===== config.mk =====
export PLATFORM = asap7
export DESIGN_NAME = keypad_scan_ctrl
export DESIGN_NICKNAME = d
export VERILOG_FILES = /design/src/rtl/keypad_pkg.sv /design/src/rtl/keypad_evt_fifo.sv /design/src/rtl/keypad_scan_ctrl.sv
export SDC_FILE = /design/constraint.sdc
export NUM_CORES = 1
export LEC_CHECK = 0
export BUFFER_PORTS_ARGS = -buffer_cell BUFx2_ASAP7_75t_R
export CAP_MARGIN = 20
export CORE_MARGIN = 2
export CORE_UTILIZATION = 50
export CORNER = BC
export DETAILED_ROUTE_END_ITERATION = 8
export PLACE_DENSITY = 0.72
export SYNTH_ARGS = -nofsm -noshare
export SYNTH_HDL_FRONTEND = slang
export SYNTH_HIERARCHICAL = 1
export SYNTH_MINIMUM_KEEP_SIZE = 0
export SYNTH_SLANG_ARGS = --single-unit

===== constraint.sdc =====
# times in ps, capacitances in fF
create_clock -name clk -period 350 [get_ports clk]
set_clock_uncertainty 20 [all_clocks]
set_input_delay 70 -clock clk [delete_from_list [all_inputs] [get_ports clk]]
set_output_delay 70 -clock clk [all_outputs]
set_load 1 [all_outputs]

===== src/rtl/keypad_pkg.sv =====
// Shared types for the keypad scanner: debounce FSM states, frame-result codes, code-width helper.
// Ports: none (package only).
// Optional feature macro used by the scanner: KEYPAD_REPEAT_EN.
package keypad_pkg;

    typedef enum logic [1:0] {
        KP_IDLE     = 2'd0,
        KP_PRESS_DB = 2'd1,
        KP_HELD     = 2'd2,
        KP_REL_DB   = 2'd3
    } kp_state_e;

    typedef enum logic [1:0] {
        FR_NONE  = 2'd0,
        FR_ONE   = 2'd1,
        FR_MULTI = 2'd2
    } frame_res_e;

    // Bits needed for a key code row*COLS+col; never narrower than one bit.
    function automatic int code_width(input int rows, input int cols);
        return (rows * cols > 2) ? $clog2(rows * cols) : 1;
    endfunction

endpackage


===== src/rtl/keypad_evt_fifo.sv =====
// Registered synchronous event FIFO; head word visible combinationally from storage, 0 after reset.
// Ports: clk, rst (async active-low), push_i/push_dat_i, pop_i, head_dat_o, full_o, empty_o.
// A push while full is accepted only when a pop happens in the same cycle; otherwise it is ignored.
module keypad_evt_fifo #(
    parameter int WIDTH = 4,
    parameter int DEPTH = 4
) (
    input  logic             clk,
    input  logic             rst,
    input  logic             push_i,
    input  logic [WIDTH-1:0] push_dat_i,
    input  logic             pop_i,
    output logic [WIDTH-1:0] head_dat_o,
    output logic             full_o,
    output logic             empty_o
);

    localparam int PTR_W = $clog2(DEPTH);
    localparam int CNT_W = $clog2(DEPTH + 1);

    logic [WIDTH-1:0] mem_q [DEPTH];
    logic [PTR_W-1:0] wr_ptr_q, rd_ptr_q;
    logic [CNT_W-1:0] count_q;
    logic             wr_en, rd_en;

    assign full_o     = (count_q == CNT_W'(DEPTH));
    assign empty_o    = (count_q == '0);
    assign wr_en      = push_i && (!full_o || pop_i);
    assign rd_en      = pop_i && !empty_o;
    assign head_dat_o = mem_q[rd_ptr_q];

    // DEPTH is a power of two, so the pointers wrap on their own.
    always_ff @(posedge clk or negedge rst) begin
        if (!rst) begin
            for (int i = 0; i < DEPTH; i++) mem_q[i] <= '0;
            wr_ptr_q <= '0;
            rd_ptr_q <= '0;
            count_q  <= '0;
        end else begin
            if (wr_en) begin
                mem_q[wr_ptr_q] <= push_dat_i;
                wr_ptr_q        <= wr_ptr_q + 1'b1;
            end
            if (rd_en) rd_ptr_q <= rd_ptr_q + 1'b1;
            case ({wr_en, rd_en})
                2'b10:   count_q <= count_q + 1'b1;
                2'b01:   count_q <= count_q - 1'b1;
                default: count_q <= count_q;
            endcase
        end
    end

endmodule


===== src/rtl/keypad_scan_ctrl.sv =====
// Matrix keypad scanner: one-cold row drive, per-frame debounce FSM, key-press events queued in a FIFO.
// Ports: clk, rst (async active-low), keypadcol (active-low sense), keypadrow (one-cold drive),
//        key_code/key_valid/key_ready (event pop handshake), key_held, overflow (sticky drop flag).
// Optional macro KEYPAD_REPEAT_EN: auto-repeat pushes while a key stays held.
module keypad_scan_ctrl
    import keypad_pkg::*;
#(
    parameter int ROWS         = 4,
    parameter int COLS         = 4,
    parameter int SCAN_DIV     = 100,
    parameter int DEBOUNCE     = 3,
    parameter int FIFO_DEPTH   = 4,
    parameter int REPEAT_DELAY = 50,
    parameter int REPEAT_RATE  = 10,
    localparam int CW          = code_width(ROWS, COLS)
) (
    input  logic            clk,
    input  logic            rst,
    input  logic [COLS-1:0] keypadcol,
    output logic [ROWS-1:0] keypadrow,
    output logic [CW-1:0]   key_code,
    output logic            key_valid,
    input  logic            key_ready,
    output logic            key_held,
    output logic            overflow
);

    localparam int DIV_W = $clog2(SCAN_DIV);
    localparam int ROW_W = $clog2(ROWS);
    localparam int COL_W = (COLS > 2) ? $clog2(COLS) : 1;
    localparam int CNT_W = $clog2(DEBOUNCE + 1);

    logic [DIV_W-1:0] div_q, div_d;
    logic [ROW_W-1:0] row_q, row_d;
    logic [1:0]       hits_q, hits_d, row_hits;
    logic [CW-1:0]    acc_code_q, acc_code_d, row_code, frame_code;
    logic [COL_W-1:0] row_col;
    logic [2:0]       hit_sum;
    logic             sample, frame_end;
    frame_res_e       fr;

    kp_state_e        state_q, state_d;
    logic [CW-1:0]    cand_q, cand_d, push_dat;
    logic [CNT_W-1:0] cnt_q, cnt_d;
    logic             push, pop, fifo_full, fifo_empty, ovf_q;

    // Row dwell: columns are sampled on the last dwell cycle, the row advances on that same edge.
    assign sample    = (div_q == DIV_W'(SCAN_DIV - 1));
    assign frame_end = sample && (row_q == ROW_W'(ROWS - 1));
    assign keypadrow = ~(ROWS'(1) << row_q);

    always_comb begin
        div_d = sample ? '0 : div_q + 1'b1;
        row_d = row_q;
        if (sample) row_d = (row_q == ROW_W'(ROWS - 1)) ? '0 : row_q + 1'b1;
    end

    // Low bits in the active row: count saturates at 2, lowest index kept as the candidate column.
    always_comb begin
        row_hits = 2'd0;
        row_col  = '0;
        for (int j = COLS - 1; j >= 0; j--)
            if (!keypadcol[j]) row_col = COL_W'(j);
        for (int j = 0; j < COLS; j++)
            if (!keypadcol[j] && row_hits != 2'd2) row_hits = row_hits + 2'd1;
    end

    // Frame accumulation; the final row's sample is folded in combinationally at frame end.
    always_comb begin
        row_code   = CW'(int'(row_q) * COLS + int'(row_col));
        hit_sum    = {1'b0, hits_q} + {1'b0, row_hits};
        frame_code = (hits_q == 2'd0) ? row_code : acc_code_q;
        if (hit_sum == 3'd0)      fr = FR_NONE;
        else if (hit_sum == 3'd1) fr = FR_ONE;
        else                      fr = FR_MULTI;
        hits_d     = hits_q;
        acc_code_d = acc_code_q;
        if (frame_end) begin
            hits_d     = '0;
            acc_code_d = '0;
        end else if (sample) begin
            hits_d     = (hit_sum >= 3'd2) ? 2'd2 : hit_sum[1:0];
            acc_code_d = frame_code;
        end
    end

`ifdef KEYPAD_REPEAT_EN
    localparam int REP_MAX = (REPEAT_DELAY > REPEAT_RATE) ? REPEAT_DELAY : REPEAT_RATE;
    localparam int REP_W   = $clog2(REP_MAX + 1);
    logic [REP_W-1:0] rep_q, rep_d, rep_nxt;
    logic             rep_ph_q, rep_ph_d;
`endif

    // Debounce FSM, stepped only at frame end.
    always_comb begin
        state_d  = state_q;
        cand_d   = cand_q;
        cnt_d    = cnt_q;
        push     = 1'b0;
        push_dat = cand_q;
`ifdef KEYPAD_REPEAT_EN
        rep_d    = rep_q;
        rep_ph_d = rep_ph_q;
        rep_nxt  = rep_q + 1'b1;
`endif
        if (frame_end) begin
            case (state_q)
                KP_IDLE: begin
                    if (fr == FR_ONE) begin
                        cand_d   = frame_code;
                        push_dat = frame_code;
                        if (DEBOUNCE == 1) begin
                            state_d = KP_HELD;
                            push    = 1'b1;
                        end else begin
                            state_d = KP_PRESS_DB;
                            cnt_d   = CNT_W'(1);
                        end
                    end
                end
                KP_PRESS_DB: begin
                    if (fr == FR_ONE && frame_code == cand_q) begin
                        if (int'(cnt_q) + 1 >= DEBOUNCE) begin
                            state_d = KP_HELD;
                            cnt_d   = '0;
                            push    = 1'b1;
                        end else begin
                            cnt_d = cnt_q + 1'b1;
                        end
                    end else if (fr == FR_ONE) begin
                        cand_d = frame_code;
                        cnt_d  = CNT_W'(1);
                    end else begin
                        state_d = KP_IDLE;
                        cnt_d   = '0;
                    end
                end
                KP_HELD: begin
                    if (fr == FR_NONE) begin
                        if (DEBOUNCE == 1) begin
                            state_d = KP_IDLE;
                        end else begin
                            state_d = KP_REL_DB;
                            cnt_d   = CNT_W'(1);
                        end
                    end
`ifdef KEYPAD_REPEAT_EN
                    else if (rep_ph_q ? (int'(rep_nxt) == REPEAT_RATE)
                                      : (int'(rep_nxt) == REPEAT_DELAY)) begin
                        push     = 1'b1;
                        rep_d    = '0;
                        rep_ph_d = 1'b1;
                    end else begin
                        rep_d = rep_nxt;
                    end
`endif
                end
                default: begin // KP_REL_DB
                    if (fr == FR_NONE) begin
                        if (int'(cnt_q) + 1 >= DEBOUNCE) begin
                            state_d = KP_IDLE;
                            cnt_d   = '0;
                        end else begin
                            cnt_d = cnt_q + 1'b1;
                        end
                    end else begin
                        state_d = KP_HELD;
                        cnt_d   = '0;
                    end
                end
            endcase
        end
`ifdef KEYPAD_REPEAT_EN
        // Repeat timing survives a release bounce; it restarts only once the key is really gone.
        if (state_d == KP_IDLE || state_d == KP_PRESS_DB) begin
            rep_d    = '0;
            rep_ph_d = 1'b0;
        end
`endif
    end

    always_ff @(posedge clk or negedge rst) begin
        if (!rst) begin
            div_q      <= '0;
            row_q      <= '0;
            hits_q     <= '0;
            acc_code_q <= '0;
            state_q    <= KP_IDLE;
            cand_q     <= '0;
            cnt_q      <= '0;
            ovf_q      <= 1'b0;
        end else begin
            div_q      <= div_d;
            row_q      <= row_d;
            hits_q     <= hits_d;
            acc_code_q <= acc_code_d;
            state_q    <= state_d;
            cand_q     <= cand_d;
            cnt_q      <= cnt_d;
            if (push && fifo_full && !pop) ovf_q <= 1'b1;
        end
    end

`ifdef KEYPAD_REPEAT_EN
    always_ff @(posedge clk or negedge rst) begin
        if (!rst) begin
            rep_q    <= '0;
            rep_ph_q <= 1'b0;
        end else begin
            rep_q    <= rep_d;
            rep_ph_q <= rep_ph_d;
        end
    end
`endif

    assign pop       = key_valid && key_ready;
    assign key_valid = !fifo_empty;
    assign key_held  = (state_q == KP_HELD) || (state_q == KP_REL_DB);
    assign overflow  = ovf_q;

    keypad_evt_fifo #(
        .WIDTH (CW),
        .DEPTH (FIFO_DEPTH)
    ) u_fifo (
        .clk        (clk),
        .rst        (rst),
        .push_i     (push),
        .push_dat_i (push_dat),
        .pop_i      (pop),
        .head_dat_o (key_code),
        .full_o     (fifo_full),
        .empty_o    (fifo_empty)
    );

endmodule


==> impl_metrics.json, run 1 <==
{
  "holdWs_ps": 18.4,
  "cp_max_fo": 12,
  "synthXorXnorAreaFrac": 0.0414,
  "coreArea_sq_um": 81.8,
  "synth.area.top_cells": "DFFASRHQNx1 (42%), AND3x1 (7.4%), AO21x1 (5.9%), AOI21x1 (3.8%), OA21x2 (3.8%)",
  "firstDrtPassIters": 2,
  "overflow": 0,
  "hold_class": "flop to flop",
  "start_util": 0.522,
  "path_clk_slew_ps": 29,
  "status": "finished, final reports clean",
  "p_per_area_mw_per_mm2": 4950,
  "tightest_slew_ps": 161,
  "drtIter0Drc": 83,
  "ys.flop_type": "DFFASRHQNx1",
  "finalSetupViolCount": 0,
  "clkSinkCount": 47,
  "yosysTopAreaCellShare": 0.418,
  "reg2reg_depth": 10,
  "async_reset_ff_frac": 1.00,
  "slowest_stage": "DFFASRHQNx1",
  "cts_root_buffer": "BUFx2",
  "max_freq_mhz": 2950,
  "hold_depth": 0,
  "slew_violations": 0,
  "cts_hold_buf": 0,
  "cts_htree_levels": 2,
  "rsz0062_at_grt": "no",
  "multiInputGateArea_sq_um": 21.4,
  "finalNetCount": 382,
  "syn_area_per_cell_sq_um": 0.137,
  "numCtsBuffers": 5,
  "tns_ps": 0,
  "postCtsSetupRepairBufs": 0,
  "grt.m4_usage": 0.0129,
  "wirelength_microns": 731,
  "cts_tree": "built",
  "die_h_microns": 13.2,
  "cp-start-kind": "flop",
  "grt_usage": 0.0502,
  "synth_comb_area_leader": "simple AND/OR/NAND/NOR gates",
  "io_pins": 18,
  "drv_cap": 0,
  "grt_pass1_vias": 2658,
  "area_growth_pct": 11.6,
  "synth_cell_type_count": 38,
  "cp.arrival_ps": 346,
  "synth_most_common_cell": "DFFASRHQNx1",
  "cp-end-kind": "flop",
  "synth_seq_cells": 47,
  "path_cells": "AND2x4 -> AND3x1 -> OR4x1 -> OR5x1 -> OR4x1 -> NOR3x2 -> BUFx6f -> AND3x1 -> AND3x1 -> AO21x2",
  "clock_latency_ps": 41,
  "syn_inst": 311,
  "max_stage_delay_ps": 63,
  "grt_util_m2": 0.111,
  "ys_warn_count": 33,
  "use_m3": 0.105,
  "drc_errors": 0,
  "syn_area_sq_um": 42.7,
  "period_share": 0.967,
  "ys_seq_area_frac": 0.418,
  "synth_compound_area_frac": 0.208,
  "min_period_ps": 339,
  "grt_pass1_wl_mm": 1.22,
  "yosysTopAreaCell": "DFFASRHQNx1",
  "fillerInstances": 482,
  "num_antenna_cells": 0,
  "hpwlAfterDp_microns": 550,
  "relSlewSlack": 0.496,
  "yosys.area_share.simple": 0.249,
  "detail-route-antenna-nets": 0,
  "drive_gt1_frac": 0.253,
  "seqCellArea_sq_um": 17.8,
  "vias_per_cell": 6.80,
  "critPathKind": "flop to flop",
  "grt_start_max_net_pins": 48,
  "place.gp.congestion": 0.541,
  "ir_drop_uv": 1900,
  "synth_adder_area_share": 0.00308,
  "cts_resized": 0,
  "yosys-top-cells-count": "DFFASRHQNx1 (47), AND3x1 (36), INVx1 (36)",
  "vias": 3001,
  "clockBufferDepth": 2,
  "dieArea_sq_um": 175,
  "rows": 33,
  "p_leak_nw": 27.7,
  "die_x_microns": 13.2,
  "crit_required_ps": 357,
  "port_buffers": 17,
  "post_drt_wl_per_cell_microns": 1.66,
  "finalHoldViolCount": 0,
  "crit_top_cell": "AND3x1",
  "busiest_layer": "M2"
}
## state kept, by name, indices dropped and copies added, names as in the netlist
register	flops
acc_code_q	4
cand_q	4
cnt_q	2
div_q	7
hits_q	2
overflow	1
row_q	2
state_q	2
u_fifo/count_q	3
u_fifo/mem_q	16
u_fifo/rd_ptr_q	2
u_fifo/wr_ptr_q	2
## layout by cell type, fill, tap and decap left out, types with 5 or more instances in the layout
cell | Yosys | routed
AND3x1 | 36 | 36
AO21x2 | 5 | 5
AND2x2 | 8 | 8
OA21x2 | 16 | 16
XNOR2x2 | 7 | 7
BUFx3 | 1 | 9
OR2x2 | 5 | 5
NAND2x1 | 14 | 14
NOR2x1 | 12 | 12
OAI21x1 | 6 | 6
INVx1 | 36 | 36
OR3x1 | 16 | 16
AO21x1 | 29 | 29
OA211x2 | 8 | 8
AOI21x1 | 14 | 14
DFFASRHQNx1 | 47 | 47
TIEHIx1 | 2 | 47
OR4x1 | 6 | 6
BUFx2 | 10 | 23
## cells by family after synthesis
kind of cell | Yosys count
compound gates | 85
xor+xnor | 11
fa+ha+maj | 1
buf+inv | 53
flops | 47
other cells | 2
simple gates | 112
## worst max-delay path: cells and delay by family, from the launching register on
family                 cells  cell delay (ps)
AO/OA/AOI/OAI              1               12
buffers and inverters      1               18
flip-flops                 1               63
AND/OR/NAND/NOR            8              208
## through the flow
stage | area, sq um | setup slack, ps | instances | utilization | total power, mW
detailed placement | 47.1 | 14.9 | 434 | 0.576 | 0.153
global route | 47.6 | 3.94 | 441 | 0.582 | 0.245
global placement | 47.1 | 18.1 | 434 | 0.576 | 0.152
CTS | 47.6 | 13.7 | 441 | 0.582 | 0.239
floorplan | 44.6 | 2.19 | 356 | - | 0.146
finish | 47.6 | 11.4 | 441 | 0.582 | 0.236
## area by class of cell
type                            count  area share
Inverter                           38      0.0361
Tap cell                           66      0.0404
Tie cell                           47      0.0432
Timing Repair Buffer               27      0.0456
Sequential cell                    47       0.374
Clock inverter                      1     0.00153
Multi-Input combinational cell    209       0.450
Clock buffer                        6     0.00919
## power by group
group / leakage (nW) / total, mW / internal, mW / switching (mW)
Sequential: 5.24 / 0.133 / 0.133 / 0
Combinational: 22.1 / 0.0152 / 0.00332 / 0.0119
Clock: 0.310 / 0.0875 / 0.0248 / 0.0627
## per-layer routing
layer,vias to the layer above,wire length (microns)
M7,-,0
M6,0,0
M5,0,17
M4,26,54
M3,135,382
M2,1691,277
M1,1149,-
## worst paths after layout
path                                       start                      endpoint  slack, ps
hold reg to reg               div_q[0]$_DFF_PN0_            div_q[0]$_DFF_PN0_         18
hold / removal                div_q[0]$_DFF_PN0_            div_q[0]$_DFF_PN0_         18
min in group asynchronous                    rst   u_fifo/mem_q[3]$_DFFE_PN0P_         31
max in group asynchronous                    rst          row_q[1]$_DFFE_PN0P_        240
setup reg to reg           hits_q[0]$_DFFE_PN0P_  u_fifo/mem_q[15]$_DFFE_PN0P_         11
setup / recovery           hits_q[0]$_DFFE_PN0P_  u_fifo/mem_q[15]$_DFFE_PN0P_         11
(Power assumes the default switching activity.)
==> run 2: changes to the inputs <==
--- a/config.mk
+++ b/config.mk
@@ -11,6 +11,7 @@
 export CORE_UTILIZATION = 50
 export CORNER = BC
 export DETAILED_ROUTE_END_ITERATION = 8
+export MAX_ROUTING_LAYER = M5
 export PLACE_DENSITY = 0.72
 export SYNTH_ARGS = -nofsm -noshare
 export SYNTH_HDL_FRONTEND = slang
==> run 2 against run 1 <==
Sequential share of layout area unchanged. First-iteration DRC count decreased by 8.4%. Cell count unchanged. Setup slack improved by 1.4 ps. Die area unchanged. Global-route usage increased by 1.6 points. Utilization unchanged. Sequential power about the same. Critical path depth unchanged. Total power increased by 0.26%. Cell area unchanged. Critical endpoint unchanged. Largest cell class unchanged. Largest power group unchanged.
==> impl_metrics.json, run 2 (synthesis gave the netlist of run 1 again) <==
{
  "period_share": 0.963,
  "netSwitchingPower_uw": 75.2,
  "cts_tree": "built",
  "tns_ps": 0,
  "slowest_stage": "DFFASRHQNx1",
  "cts_root_buffer": "BUFx2",
  "finalHoldViolCount": 0,
  "grt.m4_usage": 0.0136,
  "grt_pass1_vias": 2664,
  "cp_max_fo": 12,
  "cp_top_family": "simple AND/OR/NAND/NOR gates",
  "cp-start-kind": "flop",
  "rsz0062_at_grt": "no",
  "postCtsSetupRepairBufs": 0,
  "final_core_util": 0.582,
  "swShare": 0.318,
  "start_util": 0.522,
  "area_growth_pct": 11.6,
  "vias_per_cell": 6.66,
  "finalPower_uw": 236,
  "reg_top3": "u_fifo/mem_q (16), div_q (7)",
  "coreArea_sq_um": 81.8,
  "firstDrtPassIters": 3,
  "clock_latency_ps": 41,
  "drv_cap": 0,
  "die_h_microns": 13.2,
  "ir_drop_uv": 2000,
  "max_stage_delay_ps": 63,
  "io_pins": 18,
  "critPathKind": "flop to flop",
  "busiest_layer": "M2",
  "use_m3": 0.104,
  "max_freq_mhz": 2970,
  "cp-end-kind": "flop",
  "min_period_ps": 337,
  "clockBufferDepth": 2,
  "worst-path-buf-inv": 1,
  "max_flop_register": "u_fifo/mem_q",
  "largest_reg_flops": 16,
  "finalSetupViolCount": 0,
  "slew_violations": 0,
  "p_comb_frac": 0.065,
  "path_cells": "AND2x4 -> AND3x1 -> OR4x1 -> OR5x1 -> OR4x1 -> NOR3x2 -> BUFx6f -> AND3x1 -> AND3x1 -> AO21x2",
  "tightest_slew_ps": 162,
  "vias": 2938,
  "cts_resized": 0,
  "p_leak_nw": 27.7,
  "drive_gt1_frac": 0.253,
  "cp.arrival_ps": 345,
  "p_per_area_mw_per_mm2": 4970,
  "grt_util_m2": 0.114,
  "place.gp.congestion": 0.589,
  "drtIter0Drc": 76,
  "crit_required_ps": 358,
  "post_drt_wl_per_cell_microns": 1.65,
  "final_cell_mix": "DFFASRHQNx1 (47), TIEHIx1 (47), INVx1 (36), AND3x1 (36), AO21x1 (29)",
  "wirelength_microns": 726,
  "grt_pass1_wl_mm": 1.23,
  "hpwlAfterDp_microns": 554,
  "num_antenna_cells": 0,
  "finalNetCount": 382,
  "p_clk_frac": 0.373,
  "grt_start_max_net_pins": 48,
  "numCtsBuffers": 5,
  "hold_class": "flop to flop",
  "cts_hold_buf": 0,
  "clkSinkCount": 47,
  "relSlewSlack": 0.494,
  "overflow": 0,
  "drc_errors": 0,
  "grt_usage": 0.0657,
  "rows": 33,
  "die_x_microns": 13.2,
  "power_frac_seq": 0.563,
  "dieArea_sq_um": 175,
  "detail-route-antenna-nets": 0,
  "cts_htree_levels": 2,
  "path_clk_slew_ps": 30,
  "crit_top_cell": "AND3x1",
  "status": "finished, final reports clean",
  "port_buffers": 17,
  "p_int_uw": 161
}
-- run 2: cell counts in the layout (fill, tap and decap cells not counted) --
No cell type changed its count.
-- run 2: cell type report --
class,count,area [sq um]
Clock buffer,6,0.437
Clock inverter,1,0.0729
Fill cell,481,34.2
Inverter,38,1.72
Multi-Input combinational cell,209,21.4
Sequential cell,47,17.8
Tap cell,66,1.92
Tie cell,47,2.06
Timing Repair Buffer,27,2.17
-- run 2: layer usage --
metal | vias up | wire [microns]
M7 | - | 0
M6 | 0 | 0
M5 | 0 | 17
M4 | 19 | 45
M3 | 124 | 373
M2 | 1646 | 289
M1 | 1149 | -
-- run 2: power groups by stage --
stage               Sequential, mW  Clock, mW  Combinational, mW
global route                 0.133     0.0959             0.0164
global placement             0.137          0             0.0149
CTS                          0.133     0.0903             0.0151
detailed placement           0.137          0             0.0151
finish                       0.133     0.0881             0.0153
floorplan                    0.137          0            0.00870
-- run 2: worst paths after layout --
kind | from | to | slack [ps] | cells past startpoint
max | hits_q[0]$_DFFE_PN0P_ | u_fifo/mem_q[15]$_DFFE_PN0P_ | 13 | 10
min | div_q[0]$_DFF_PN0_ | div_q[0]$_DFF_PN0_ | 17 | 0
max reg2reg | hits_q[0]$_DFFE_PN0P_ | u_fifo/mem_q[15]$_DFFE_PN0P_ | 13 | 10
min reg2reg | div_q[0]$_DFF_PN0_ | div_q[0]$_DFF_PN0_ | 17 | 0
max in group asynchronous | rst | hits_q[0]$_DFFE_PN0P_ | 240 | 1
min in group asynchronous | rst | u_fifo/mem_q[0]$_DFFE_PN0P_ | 30 | 1
-- run 2: per-stage QoR --
step / cell area, sq um / instances / worst slack, ps / hold WS, ps
4_1_cts: 47.6 / 441 / 13.5 / 17.5
3_3_place_gp: 47.1 / 434 / 18.0 / 18.6
3_5_place_dp: 47.1 / 434 / 14.7 / 19.1
6_report: 47.6 / 441 / 12.9 / 17.4
2_1_floorplan: 44.6 / 356 / 2.19 / 16.5
5_1_grt: 47.6 / 441 / 4.85 / 18.7
==> run 3: changes to the inputs <==
--- a/config.mk
+++ b/config.mk
@@ -15,6 +15,4 @@
 export PLACE_DENSITY = 0.72
 export SYNTH_ARGS = -nofsm -noshare
 export SYNTH_HDL_FRONTEND = slang
-export SYNTH_HIERARCHICAL = 1
-export SYNTH_MINIMUM_KEEP_SIZE = 0
 export SYNTH_SLANG_ARGS = --single-unit
==> run 3 against run 2 <==
Clock-buffer cell count stayed put. Total power is 16% higher. Flip-flop and latch count stayed put. Hold slack better by 1.1 ps. Register-to-register slack better by 13 ps. Combinational power is 25% higher. Cell count is 3.4% lower. Via count is 6.5% lower. Non-clock buffer count is 9 lower. First-iteration DRC count is 47% lower. Critical path type unchanged. Highest routed layer unchanged.
==> impl_metrics.json, run 3 <==
{
  "detail-route-antenna-nets": 0,
  "yosys-top-cells-count": "DFFASRHQNx1 (47), INVx1 (39), NAND2x1 (31)",
  "syn_inst": 308,
  "cp_top_family": "simple AND/OR/NAND/NOR gates",
  "largest_reg_flops": 16,
  "min_period_ps": 324,
  "dieArea_sq_um": 178,
  "max_freq_mhz": 3090,
  "overflow": 0,
  "io_pins": 18,
  "ys_warn_count": 1,
  "rows": 33,
  "yosysTopAreaCellShare": 0.410,
  "p_leak_nw": 27.4,
  "critPathKind": "flop to flop",
  "firstDrtPassIters": 3,
  "grt_pass1_wl_mm": 1.20,
  "synth_comb_area_leader": "simple AND/OR/NAND/NOR gates",
  "yosys.area_share.simple": 0.245,
  "period_share": 0.926,
  "drc_errors": 0,
  "ys.flop_type": "DFFASRHQNx1",
  "dp_cells": 418,
  "synth_adder_area_share": 0.00302,
  "cts_resized": 0,
  "preCtsSetupSlack_ps": 25.7,
  "postCtsSetupRepairBufs": 0,
  "max_flop_register": "u_fifo.mem_q",
  "finalSetupViolCount": 0,
  "clkSinkCount": 47,
  "tns_ps": 0,
  "ir_drop_uv": 2140,
  "wirelength_microns": 691,
  "synth_seq_cells": 47,
  "cp_max_fo": 10,
  "area_growth_pct": 8.21,
  "num_antenna_cells": 0,
  "final_cell_mix": "DFFASRHQNx1 (47), TIEHIx1 (47), INVx1 (39), NAND2x1 (31)",
  "crit_top_cell": "NAND2x2",
  "place_area_sq_um": 46.3,
  "cp-end-kind": "flop",
  "post_drt_wl_per_cell_microns": 1.62,
  "syn_area_sq_um": 43.5,
  "finalNonFillerCells": 426,
  "cp-start-kind": "flop",
  "cts_htree_levels": 2,
  "finalHoldViolCount": 0,
  "p_per_area_mw_per_mm2": 5840,
  "yosysTopAreaCell": "DFFASRHQNx1",
  "cts_hold_buf": 0,
  "max_stage_delay_ps": 74,
  "timing.reg2reg.setup_slack_ps": 26,
  "fillerInstances": 452,
  "hold_class": "flop to flop",
  "slowest_stage": "DFFASRHQNx1",
  "synth_most_common_cell": "DFFASRHQNx1",
  "synthXorXnorAreaFrac": 0.0489,
  "start_util": 0.529,
  "syn_area_per_cell_sq_um": 0.141,
  "port_buffers": 17,
  "fin_area_sq_um": 47.1,
  "relSlewSlack": 0.505,
  "path_cells": "NAND2x2 -> OA31x2 -> XNOR2x1 -> OAI21x1 -> OR4x1 -> NAND2x2 -> OA21x2",
  "clock_latency_ps": 43,
  "vias": 2747,
  "hpwlAfterDp_microns": 527,
  "synth_compound_area_frac": 0.198,
  "place.gp.congestion": 0.588,
  "setup_slack_ps": 26.1,
  "cts_tree": "built",
  "drtIter0Drc": 40,
  "ys_seq_area_frac": 0.410,
  "grt_start_max_net_pins": 48,
  "grt_pass1_vias": 2563,
  "reg_top3": "u_fifo.mem_q (16), div_q (7)",
  "crit_required_ps": 359,
  "cts_root_buffer": "BUFx2",
  "clockBufferDepth": 2,
  "rsz0062_at_grt": "no",
  "slew_violations": 0,
  "synth.area.top_cells": "DFFASRHQNx1 (41%), NAND2x1 (6.2%), OA21x2 (5.2%), BUFx6f (4.4%), AO21x1 (4.0%)",
  "path_clk_slew_ps": 35,
  "finalNetCount": 366,
  "die_h_microns": 13.3,
  "vias_per_cell": 6.45,
  "numCtsBuffers": 5,
  "async_reset_ff_frac": 1.00,
  "status": "finished, final reports clean",
  "coreArea_sq_um": 82.3,
  "tightest_slew_ps": 158,
  "synth_cell_type_count": 42,
  "cp.arrival_ps": 333,
  "worst-path-buf-inv": 0,
  "drv_cap": 0,
  "grt_usage": 0.0641,
  "die_x_microns": 13.3,
  "drive_gt1_frac": 0.253
}
==> run 3: changes by cell type after synthesis, moves of 4 or more <==
| cell | change |
|---|---|
| BUFx6f | +11 |
| BUFx2 | -4 |
| OA21x2 | +6 |
| AOI21x1 | -6 |
| AND3x1 | -18 |
| NAND2x1 | +17 |
| AO21x2 | -4 |
| OR3x1 | -8 |
| AO21x1 | -9 |
==> run 3: routing by layer <==
layer / vias to the layer above / wire length [microns] / track usage
M1: 1086 / - / -
M2: 1568 / 276 / 0.108
M3: 84 / 351 / 0.102
M4: 9 / 54 / 0.0188
M5: 0 / 8 / 0.00885
M6: 0 / 0 / -
M7: - / 0 / -
==> run 3: path summary, 6_finish.rpt <==
path / from / end / cells after the start
worst max register to register: hits_q[1]$_DFFE_PN0P_ / cand_q[0]$_DFFE_PN0P_ / 7
min in group asynchronous: rst / u_fifo.count_q[0]$_DFFE_PN0P_ / 1
max in group asynchronous: rst / cand_q[0]$_DFFE_PN0P_ / 1
worst min-delay path: overflow$_DFFE_PN0P_ / overflow$_DFFE_PN0P_ / 1
worst min register to register: overflow$_DFFE_PN0P_ / overflow$_DFFE_PN0P_ / 1
worst max-delay path: hits_q[1]$_DFFE_PN0P_ / cand_q[0]$_DFFE_PN0P_ / 7
==> run 3: cell families after synthesis <==
| family | count (synthesis) |
|---|---|
| fa+ha+maj | 1 |
| xor+xnor | 13 |
| buf+inv | 59 |
| flops | 47 |
| simple gates | 110 |
| other cells | 1 |
| compound gates | 77 |
==> run 3: area by class of cell <==
class / instances / area (sq um) / share of cell area
Inverter: 39 / 1.71 / 0.0362
Tie cell: 47 / 2.06 / 0.0437
Tap cell: 66 / 1.92 / 0.0409
Sequential cell: 47 / 17.8 / 0.378
Timing Repair Buffer: 18 / 1.33 / 0.0282
Multi-Input combinational cell: 201 / 21.5 / 0.457
Clock buffer: 6 / 0.539 / 0.0115
Clock inverter: 2 / 0.190 / 0.00403
==> run 3: power by group <==
group | switching (mW) | internal [mW]
sequential | 0.000588 | 0.146
combinational | 0.0149 | 0.00421
clock | 0.0714 | 0.0373
==> run 3: worst register-to-register path: stages, from the launching register on <==
cell and delay (ps):
DFFASRHQNx1 74, NAND2x2 34, OA31x2 38, XNOR2x1 19, OAI21x1 25, OR4x1 55, NAND2x2 26, OA21x2 20
==> run 3: metrics by stage <==
step	power [mW]	util	hold WS (ps)
2_1_floorplan	0.166	-	15.9
3_3_place_gp	0.171	0.563	17.3
3_5_place_dp	0.171	0.563	17.7
4_1_cts	0.276	0.572	18.6
5_1_grt	0.284	0.572	19.8
6_report	0.275	0.572	18.6
